### src/rtl/audio_avg_filter_if.sv
// Sample bus between the microphone capture side and the moving-average filter.
// AUDIO_AVG_PEAK_EN adds the peak_clr / peak pair to the bus.
interface audio_avg_filter_if;
  logic [11:0] audio_in;
  logic        new_data;
  logic        bypass;
  logic [11:0] audio_out;
  logic        out_valid;
  logic        filled;
`ifdef AUDIO_AVG_PEAK_EN
  logic        peak_clr;
  logic [11:0] peak;

  modport master (
    output audio_in, new_data, bypass, peak_clr,
    input  audio_out, out_valid, filled, peak
  );
  modport slave (
    input  audio_in, new_data, bypass, peak_clr,
    output audio_out, out_valid, filled, peak
  );
`else
  modport master (
    output audio_in, new_data, bypass,
    input  audio_out, out_valid, filled
  );
  modport slave (
    input  audio_in, new_data, bypass,
    output audio_out, out_valid, filled
  );
`endif
endinterface

### src/rtl/audio_avg_filter.sv
// Moving-average low-pass over the last 2^DEPTH_LOG2 microphone samples, two-stage pipeline.
// Optional peak tracker enabled by defining AUDIO_AVG_PEAK_EN.
module audio_avg_filter #(
  parameter int DEPTH_LOG2 = 3
) (
  input  logic               clk,
  input  logic               rst,
  audio_avg_filter_if.slave  bus
);

  localparam int DEPTH = 1 << DEPTH_LOG2;
  localparam int SUM_W = 12 + DEPTH_LOG2;

  logic                  s1_v_q, s1_v_d;
  logic [11:0]           s1_sample_q, s1_sample_d;
  logic                  s1_byp_q, s1_byp_d;
  logic [11:0]           sample_buf_q [DEPTH];
  logic [11:0]           sample_buf_d [DEPTH];
  logic [DEPTH_LOG2-1:0] wptr_q, wptr_d;
  logic [SUM_W-1:0]      sum_q, sum_d;
  logic [DEPTH_LOG2:0]   fill_cnt_q, fill_cnt_d;
  logic [11:0]           audio_out_q, audio_out_d;
  logic                  out_valid_q, out_valid_d;
  logic [11:0]           old_sample;
  logic [SUM_W-1:0]      sum_next;

  always_comb begin
    s1_v_d      = bus.new_data;
    s1_sample_d = s1_sample_q;
    s1_byp_d    = s1_byp_q;
    if (bus.new_data) begin
      s1_sample_d = bus.audio_in;
      s1_byp_d    = bus.bypass;
    end

    // Window sum drops the oldest sample as the newest one overwrites its slot.
    old_sample   = sample_buf_q[wptr_q];
    sum_next     = sum_q + SUM_W'(s1_sample_q) - SUM_W'(old_sample);

    sample_buf_d = sample_buf_q;
    wptr_d       = wptr_q;
    sum_d        = sum_q;
    fill_cnt_d   = fill_cnt_q;
    audio_out_d  = audio_out_q;
    out_valid_d  = 1'b0;

    if (s1_v_q) begin
      sample_buf_d[wptr_q] = s1_sample_q;
      wptr_d               = wptr_q + 1'b1;
      sum_d                = sum_next;
      out_valid_d          = 1'b1;
      audio_out_d          = s1_byp_q ? s1_sample_q : sum_next[SUM_W-1:DEPTH_LOG2];
      if (!fill_cnt_q[DEPTH_LOG2]) begin
        fill_cnt_d = fill_cnt_q + 1'b1;
      end
    end
  end

  always_ff @(posedge clk or negedge rst) begin
    if (!rst) begin
      s1_v_q      <= 1'b0;
      s1_sample_q <= '0;
      s1_byp_q    <= 1'b0;
      for (int i = 0; i < DEPTH; i++) begin
        sample_buf_q[i] <= '0;
      end
      wptr_q      <= '0;
      sum_q       <= '0;
      fill_cnt_q  <= '0;
      audio_out_q <= '0;
      out_valid_q <= 1'b0;
    end else begin
      s1_v_q       <= s1_v_d;
      s1_sample_q  <= s1_sample_d;
      s1_byp_q     <= s1_byp_d;
      sample_buf_q <= sample_buf_d;
      wptr_q       <= wptr_d;
      sum_q        <= sum_d;
      fill_cnt_q   <= fill_cnt_d;
      audio_out_q  <= audio_out_d;
      out_valid_q  <= out_valid_d;
    end
  end

  // Fill counter saturates at DEPTH, whose only set bit is the MSB.
  assign bus.audio_out = audio_out_q;
  assign bus.out_valid = out_valid_q;
  assign bus.filled    = fill_cnt_q[DEPTH_LOG2];

`ifdef AUDIO_AVG_PEAK_EN
  logic [11:0] peak_q, peak_d;

  always_comb begin
    peak_d = peak_q;
    if (out_valid_d && bus.peak_clr) begin
      peak_d = audio_out_d;
    end else if (out_valid_d && (audio_out_d > peak_q)) begin
      peak_d = audio_out_d;
    end else if (bus.peak_clr) begin
      peak_d = '0;
    end
  end

  always_ff @(posedge clk or negedge rst) begin
    if (!rst) begin
      peak_q <= '0;
    end else begin
      peak_q <= peak_d;
    end
  end

  assign bus.peak = peak_q;
`endif

endmodule

### src/flat_wrapper.sv
// flat-port wrapper written by rule: the top's interface ports become plain ports
module audio_avg_filter_flat 
#(
  parameter int DEPTH_LOG2 = 3
)
  (clk, rst, bus_audio_in, bus_new_data, bus_bypass, bus_audio_out, bus_out_valid, bus_filled);
  audio_avg_filter_if bus_i ();
  input  logic clk;
  input  logic rst;
  input wire logic [$bits(bus_i.audio_in)-1:0] bus_audio_in;
  input wire logic [$bits(bus_i.new_data)-1:0] bus_new_data;
  input wire logic [$bits(bus_i.bypass)-1:0] bus_bypass;
  output wire logic [$bits(bus_i.audio_out)-1:0] bus_audio_out;
  output wire logic [$bits(bus_i.out_valid)-1:0] bus_out_valid;
  output wire logic [$bits(bus_i.filled)-1:0] bus_filled;
  assign bus_i.audio_in = bus_audio_in;
  assign bus_i.new_data = bus_new_data;
  assign bus_i.bypass = bus_bypass;
  assign bus_audio_out = bus_i.audio_out;
  assign bus_out_valid = bus_i.out_valid;
  assign bus_filled = bus_i.filled;
  audio_avg_filter #(.DEPTH_LOG2(DEPTH_LOG2)) u_core (.clk(clk), .rst(rst), .bus(bus_i));
endmodule
### config.mk
export PLATFORM = asap7
export DESIGN_NAME = audio_avg_filter_flat
export DESIGN_NICKNAME = d
export VERILOG_FILES = /design/src/rtl/audio_avg_filter_if.sv /design/src/rtl/audio_avg_filter.sv /design/src/flat_wrapper.sv
export SDC_FILE = /design/constraint.sdc
export NUM_CORES = 1
export LEC_CHECK = 0
export BUFFER_PORTS_ARGS = -buffer_cell BUFx2_ASAP7_75t_R
export CAP_MARGIN = 20
export CORE_ASPECT_RATIO = 1.5
export CORE_MARGIN = 1
export CORE_UTILIZATION = 45
export CORNER = WC
export DETAILED_ROUTE_END_ITERATION = 10
export GPL_ROUTABILITY_DRIVEN = 0
export PLACE_DENSITY = 0.74
export SLEW_MARGIN = 10
export SYNTH_ARGS = -nofsm -noshare
export SYNTH_HDL_FRONTEND = slang
export SYNTH_SLANG_ARGS = --single-unit
### constraint.sdc
# times in ps, capacitances in fF
create_clock -name clk -period 1090 [get_ports clk]
set_input_delay 272.5 -clock clk [delete_from_list [all_inputs] [get_ports clk]]
set_output_delay 272.5 -clock clk [all_outputs]
set_load 3 [all_outputs]
==> results of run 1 <==
[through the flow]
step / instance area [um^2] / instances / worst slack [ps]
2_1_floorplan: 125 / 921 / 130
3_3_place_gp: 129 / 1057 / 105
5_1_grt: 135 / 1089 / 46.4
4_1_cts: 135 / 1089 / 87.5
6_report: 135 / 1089 / 78.2
3_5_place_dp: 129 / 1057 / 94.6
[path summary, 6_finish.rpt]
kind / from / to / slack [ps] / depth (start not counted)
setup / recovery: u_core.wptr_q[0] / u_core.bus.audio_out[11] / 78 / 16
hold / removal: u_core.fill_cnt_q[3] / u_core.fill_cnt_q[3] / 80 / 1
setup reg to reg: u_core.wptr_q[0] / u_core.bus.audio_out[11] / 78 / 16
hold reg to reg: u_core.fill_cnt_q[3] / u_core.fill_cnt_q[3] / 80 / 1
max in group asynchronous: rst / u_core.s1_sample_q[1] / 675 / 2
min in group asynchronous: rst / u_core.sample_buf_q[35] / 155 / 1
[per-layer routing]
| metal | GRT usage | vias up | share of wire |
|---|---|---|---|
| M1 | - | 2796 | - |
| M2 | 0.195 | 4581 | 0.33 |
| M7 | 0 | - | 0 |
| M5 | 0.0339 | 0 | 0.034 |
| M3 | 0.213 | 382 | 0.57 |
| M4 | 0.0182 | 61 | 0.064 |
| M6 | 0 | 0 | 0 |
[kinds of logic (layout without fill, tap and decap cells)]
kind of cell / Yosys count / count (layout) / synth area share
DFF: 145 / 145 / 0.461
buffers and inverters: 91 / 113 / 0.0480
xor gates and xnor gates: 31 / 31 / 0.0418
and+or+nand+nor: 241 / 241 / 0.182
AOI/OAI and AO/OA: 250 / 250 / 0.240
other: 1 / 145 / 0.000367
adders and majority gates: 18 / 18 / 0.0272
[layout make-up]
type,instances,area share
clock buffer,26,0.0366
clock inverter,6,0.00358
inverter,34,0.0113
multi-input combinational,540,0.435
sequential,145,0.409
tap,146,0.0316
tie,145,0.0471
timing repair buffer,47,0.0266
[synth_stat cells, types with 2 or more instances]
| cell | number | area (um^2) |
|---|---|---|
| AND2x2 | 104 | 9.10 |
| AND3x1 | 34 | 2.97 |
| AND4x1 | 4 | 0.408 |
| AO21x1 | 55 | 4.81 |
| AO21x2 | 2 | 0.204 |
| AO221x1 | 2 | 0.292 |
| AO22x1 | 3 | 0.394 |
| AOI211x1 | 6 | 1.05 |
| AOI21x1 | 94 | 11.0 |
| AOI22x1 | 2 | 0.292 |
| BUFx2 | 55 | 4.01 |
| DFFASRHQNx1 | 145 | 55.0 |
| FAx1 | 12 | 2.45 |
| INVx1 | 33 | 1.44 |
| MAJx2 | 6 | 0.787 |
| NAND2x1 | 42 | 3.67 |
| NAND3x1 | 3 | 0.481 |
| NOR2x1 | 18 | 1.57 |
| OA211x2 | 18 | 2.10 |
| OA21x2 | 29 | 2.96 |
| OA222x2 | 6 | 1.05 |
| OA22x2 | 11 | 1.60 |
| OAI21x1 | 14 | 1.63 |
| OAI22x1 | 7 | 1.02 |
| OR2x2 | 8 | 0.700 |
| OR3x1 | 17 | 1.49 |
| OR4x1 | 5 | 0.510 |
| OR5x1 | 3 | 0.350 |
| XNOR2x2 | 11 | 1.76 |
| XOR2x2 | 19 | 3.05 |
[registers in the layout (all words and copies together), names as in the netlist, 3 cells and up]
signal and cells:
u_core.bus.audio_out 12, u_core.fill_cnt_q 4, u_core.s1_sample_q 12, u_core.sample_buf_q 96, u_core.sum_q 15, u_core.wptr_q 3
[critical path, stage by stage, from the launching register on]
cell and delay, ps:
DFFASRHQNx1 124, INVx2 48, NAND2x1 89, BUFx2 64, OAI22x1 18, OR3x1 49
OA21x2 33, FAx1 138, OA22x2 74, AO221x1 51, AOI211x1 40, OR5x1 87
AND4x1 32, AO21x1 43, XOR2x1 43, AOI21x1 19, AO21x1 27
==> results.toml, run 1 <==
[cts]
cts_resized = 0
clk_pin_slew_ps = 23
htree_levels = 4
numClockSinks = 145
post-cts-setup-buffer-count = 0
root_buffer = "BUFx4"
cts_tree = "done"
cts_hold_buf = 0
cts_buffers = 17
cts_buffer_depth = 2
clock_latency_ps = 129

[synthesis]
syn-instance-count = 777
synth-seq-cells = 145
synth-main-ff-cell = "DFFASRHQNx1"
synthArstFlopShare = 1.00
syn-cell-area_um2 = 119
yosysSeqAreaShare = 0.461
yosysUniqueCellTypes = 39
syn_avg_cell_area_um2 = 0.153
synth.yosys.warnings = 1

[timing]
hold_viol_final = 0
grt_setup_unrepaired = "false"
setup_tns_ps = 0
relSlewSlack = 0.162
period_minus_slack_ps = 1012
fmax_mhz = 988
setup_viol = 0
tightest_slew_ps = 268
drv_slew = 0
fin_skew_ps = 9.17
finalCritPeriodShare = 0.928
whs_ps = 80.1

[worst_setup_path]
cp.required_ps = 1186
critical_path_class = "reg2reg"
crit_arrival_ps = 1108
critPathLaunchType = "flop"
end_kind = "flop"
crit_fanout = 9

[floorplan]
io_pins = 30
initial_core_util = 0.457
row_count = 73
die_h_um = 21.9
die-area_um2 = 335
core-area_um2 = 261
die_x_um = 15.3

[drt]
drt_iter0_drc = 276
wirelength_um = 2520
wl_per_cell_um = 2.32
vias_per_cell = 7.18
vias = 7820
dr_wl_m4_um = 161
drc_errors = 0
route.m3.wl_um = 1440
ant_nets = 0
dr.pass1.iters = 4
routedLengthm2_um = 840

[finish]
regArea_um2 = 55.0
area_growth_pct = 12.9
multiInputGateArea_um2 = 58.5
drive_above_1_share = 0.315
post-route-util = 0.516
num_antenna_cells = 0
layout_common_cells = "DFFASRHQNx1 (145), TIEHIx1 (145), AND2x2 (104)"
fin_nets = 958
fillers = 1296

[min_path]
hp-class = "reg2reg"

[global_routing]
first_global_vias = 7251
grt_max_degree = 74
grt_use_total = 0.0949
gr-total-overflow = 0
grt_first_pass_wirelength_um = 3950

[status]
status = "finished clean"

[place]
io_buffers = 29
place.detailed.hpwl_um = 1820

[run]
cap_violations = 0
Power of run 1 is not shown: default switching activity piles up to over one toggle a cycle in this logic, so the estimate is an artifact.
==> inputs of run 2 (changes only) <==
Settings changed: CAP_MARGIN 20 to 15, RECOVER_POWER set to 100.
Clock period 1090 ps to 1061 ps, I/O delays scaled along.
==> results.toml, run 2 (same netlist as run 1, synthesis figures left out) <==
[worst_setup_path]
crit_arrival_ps = 1095
crit_end = "u_core.bus.audio_out[11]"
crit_start = "u_core.wptr_q[0]"
critical_path_class = "reg2reg"
crit_family = "compound AO/OA/AOI/OAI gates"
critPathLaunchType = "flop"
worstReg2RegStart = "u_core.wptr_q[0]"
r2r_end = "u_core.bus.audio_out[11]"
reg2reg_depth = 17
end_kind = "flop"
cp.required_ps = 1155
path_cells = "BUFx2, NAND2x1, OA22x2, OAI21x1, OA21x2, FAx1, INVx1, FAx1, AO21x1, AO221x1, AOI211x1, OR5x1, AND4x1, AO21x1, XOR2x1, AOI21x1, AO21x1"
critPathBufInv = 2
crit_slowest_cell = "DFFASRHQNx1"
crit_fanout = 22
crit_path_max_incr_delay_ps = 113
r2r_slack_ps = 60
worst_path_most_repeated_cell = "AO21x1"
crit_cells = 17

[cts]
clk_pin_slew_ps = 22
cts_hold_buf = 0
cts_buffers = 17
root_buffer = "BUFx4"
post-cts-setup-buffer-count = 0
numClockSinks = 145
cts_resized = 0
clock_latency_ps = 128
cts_tree = "done"
cts_buffer_depth = 2
htree_levels = 4

[drt]
drc_errors = 0
vias_per_cell = 7.20
routedLengthm2_um = 823
wl_per_cell_um = 2.32
wirelength_um = 2520
drt_iter0_drc = 192
highest_layer = "M7"
vias = 7839
route.m3.wl_um = 1450
ant_nets = 0
dr.pass1.iters = 4
dr_wl_m4_um = 170

[finish]
regArea_um2 = 55.0
area_growth_pct = 12.8
max_flop_register = "u_core.sample_buf_q"
multiInputGateArea_um2 = 58.5
reg.largest.list = "u_core.sample_buf_q x96, u_core.sum_q x15"
fin_nets = 961
largest_reg_flops = 96
fillers = 1296
drive_above_1_share = 0.312
num_antenna_cells = 0
layout_common_cells = "DFFASRHQNx1 (145), TIEHIx1 (145), AND2x2 (104)"
finalInstanceArea_um2 = 134

[timing]
fmax_mhz = 999
finalCritPeriodShare = 0.943
fin_skew_ps = 7.56
relSlewSlack = -0.857
tightest_slew_ps = 594
period_minus_slack_ps = 1001
setup_viol = 0
drv_slew = 148
setup_tns_ps = 0
hold_viol_final = 0
grt_setup_unrepaired = "false"

[status]
status = "complete, but fails checks"
violations = "slew limit"

[place]
io_buffers = 29
place.detailed.hpwl_um = 1830
place_area_um2 = 129

[floorplan]
core-area_um2 = 261
io_pins = 30
die-area_um2 = 335
die_x_um = 15.3
initial_core_util = 0.457
row_count = 73
die_h_um = 21.9

[global_routing]
first_global_vias = 7299
grt_max_degree = 87
gr-total-overflow = 0
grt_use_total = 0.0946
grt_first_pass_wirelength_um = 3920

[run]
cap_violations = 0

[min_path]
hp-class = "reg2reg"
[run 2: layout make-up]
cell class / count / area share
Clock buffer: 26 / 0.0378
Clock inverter: 2 / 0.00108
Multi-Input combinational cell: 540 / 0.435
Timing Repair Buffer: 50 / 0.0278
Inverter: 34 / 0.0112
Tie cell: 145 / 0.0472
Tap cell: 146 / 0.0317
Sequential cell: 145 / 0.409
[run 2: per-stage QoR]
| stage | hold WS, ps | worst slack (ps) | util | instances |
|---|---|---|---|---|
| final | 81.8 | 60.3 | 0.516 | 1088 |
| after global routing | 84.4 | 26.4 | 0.516 | 1088 |
| after CTS | 82.4 | 94.2 | 0.516 | 1088 |
| after detailed placement | 82.5 | 98.1 | 0.496 | 1060 |
| after global placement | 82.0 | 116 | 0.496 | 1060 |
| after floorplan | 77.6 | 101 | - | 921 |
[run 2: how the worst min path moves through the flow]
| stage | startpoint | to | slack (ps) | cells past startpoint |
|---|---|---|---|---|
| CTS | u_core.bus.audio_out[7] | u_core.bus.audio_out[7] | 82 | 1 |
| global route | u_core.bus.audio_out[7] | u_core.bus.audio_out[7] | 84 | 1 |
| floorplan | u_core.fill_cnt_q[3] | u_core.fill_cnt_q[3] | 78 | 1 |
| detailed placement | u_core.bus.audio_out[7] | u_core.bus.audio_out[7] | 82 | 1 |
| finish | u_core.bus.audio_out[7] | u_core.bus.audio_out[7] | 82 | 1 |
| global placement | u_core.fill_cnt_q[3] | u_core.fill_cnt_q[3] | 82 | 1 |
[run 2: metal layers]
metal	vias up	GRT usage
M6	2	0.000577
M7	-	0.000834
M3	427	0.219
M5	4	0.0312
M2	4547	0.189
M1	2797	-
M4	62	0.0164
[run 2: worst reg2reg max path, stage delays in order (launching register included)]
cell and delay (ps):
DFFASRHQNx1 113, BUFx2 97, NAND2x1 60, OA22x2 55, OAI21x1 13, OA21x2 42, FAx1 93, INVx1 46
FAx1 57, AO21x1 42, AO221x1 58, AOI211x1 42, OR5x1 85, AND4x1 33, AO21x1 41, XOR2x1 42
AOI21x1 19, AO21x1 29
Power of run 2 is left out for the same reason.
==> inputs of run 3 (changes only) <==
Settings changed: CORE_MARGIN 1 to 1.5.
==> results.toml, run 3 (same netlist as run 1, synthesis figures left out) <==
[floorplan]
die_h_um = 22.9
io_pins = 30
row_count = 73
die_x_um = 16.3
core-area_um2 = 261
initial_core_util = 0.457
die-area_um2 = 374

[cts]
htree_levels = 4
cts_hold_buf = 0
post-cts-setup-buffer-count = 0
clock_latency_ps = 130
cts_buffer_depth = 2
root_buffer = "BUFx4"
numClockSinks = 145
cts_buffers = 17
cts_resized = 0
clk_pin_slew_ps = 23
cts_tree = "done"

[worst_setup_path]
path_cells = "INVx1, NAND2x1, BUFx2, OAI22x1, OR3x1, OA21x2, FAx1, XOR2x2, AND2x2, AOI211x1, OR4x1, AO21x1, XNOR2x2, NAND2x1, OA211x2, AOI21x1"
crit_family = "simple AND/OR/NAND/NOR gates"
critPathLaunchType = "flop"
end_kind = "flop"
cp.required_ps = 1149
crit_slowest_cell = "FAx1"
critical_path_class = "reg2reg"
worst_path_most_repeated_cell = "NAND2x1"
crit_arrival_ps = 1082
critPathBufInv = 2
crit_fanout = 8
crit_path_max_incr_delay_ps = 133

[timing]
hold_viol_final = 0
setup_viol = 0
period_minus_slack_ps = 993
fmax_mhz = 1010
grt_setup_unrepaired = "false"
setup_tns_ps = 0
relSlewSlack = -0.764
drv_slew = 148
finalCritPeriodShare = 0.936
fin_skew_ps = 8.94
tightest_slew_ps = 565

[drt]
dr_wl_m4_um = 167
ant_nets = 0
vias = 7791
route.m3.wl_um = 1410
wirelength_um = 2480
wl_per_cell_um = 2.28
drc_errors = 0
highest_layer = "M6"
routedLengthm2_um = 837
vias_per_cell = 7.15
drt_iter0_drc = 253
dr.pass1.iters = 4

[run]
cap_violations = 0

[global_routing]
grt_first_pass_wirelength_um = 3880
gr-total-overflow = 0
grt_use_total = 0.0825
grt_max_degree = 83
first_global_vias = 7038

[finish]
layout_common_cells = "DFFASRHQNx1 (145), TIEHIx1 (145), AND2x2 (104)"
post-route-util = 0.514
fillers = 1326
fin_nets = 959
largest_reg_flops = 96
reg.largest.list = "u_core.sample_buf_q x96, u_core.sum_q x15"
area_growth_pct = 12.5
max_flop_register = "u_core.sample_buf_q"
num_antenna_cells = 0
drive_above_1_share = 0.312

[place]
io_buffers = 29
place.detailed.hpwl_um = 1770

[status]
status = "complete, but fails checks"
violations = "slew limit"

[min_path]
hp-class = "reg2reg"
## run 3: changes by cell type in the layout (fill, tap and decap cells not counted), sizes merged
| cell | delta |
|---|---|
| BUF | -7 |
| INV | +8 |
## run 3: path summary, 6_finish.rpt
kind | from | endpoint | slack, ps | depth (start not counted)
max in group asynchronous | rst | u_core.s1_sample_q[1] | 408 | 2
worst min register to register | u_core.bus.audio_out[3] | u_core.bus.audio_out[3] | 82 | 1
min in group asynchronous | rst | u_core.sample_buf_q[32] | 229 | 1
worst max-delay path | u_core.wptr_q[0] | u_core.bus.audio_out[7] | 68 | 16
worst min-delay path | u_core.bus.audio_out[3] | u_core.bus.audio_out[3] | 82 | 1
worst max register to register | u_core.wptr_q[0] | u_core.bus.audio_out[7] | 68 | 16
## run 3: per-layer routing
metal  vias up  GRT usage
M1        2796          -
M2        4544      0.171
M3         393      0.185
M4          54     0.0150
M5           4     0.0257
M6           0    0.00251
M7           -          0
## run 3: worst register-to-register path, stage by stage, from the launching register on
cell	delay, ps
DFFASRHQNx1	130
INVx1	74
NAND2x1	67
BUFx2	67
OAI22x1	25
OR3x1	48
OA21x2	30
FAx1	133
XOR2x2	82
AND2x2	36
AOI211x1	22
OR4x1	60
AO21x1	36
XNOR2x2	48
NAND2x1	13
OA211x2	58
AOI21x1	23
## run 3: cell type report
cell class / count / area (um^2) / share of cell area
tie: 145 / 6.34 / 0.0473
tap: 146 / 4.26 / 0.0317
inverter: 34 / 1.49 / 0.0111
clock inverter: 10 / 0.904 / 0.00674
timing repair buffer: 48 / 3.57 / 0.0266
sequential: 145 / 55.0 / 0.410
multi-input combinational: 540 / 58.5 / 0.436
clock buffer: 21 / 4.16 / 0.0310
## run 3: through the flow
stage	hold WS [ps]	area [um^2]	worst slack, ps	cells
after floorplan	77.6	125	101	921
after global placement	81.6	129	118	1058
after detailed placement	79.9	129	110	1058
after CTS	82.1	134	106	1089
after global routing	84.9	134	39.7	1089
final	81.6	134	67.6	1089
Power of run 3 is left out for the same reason.
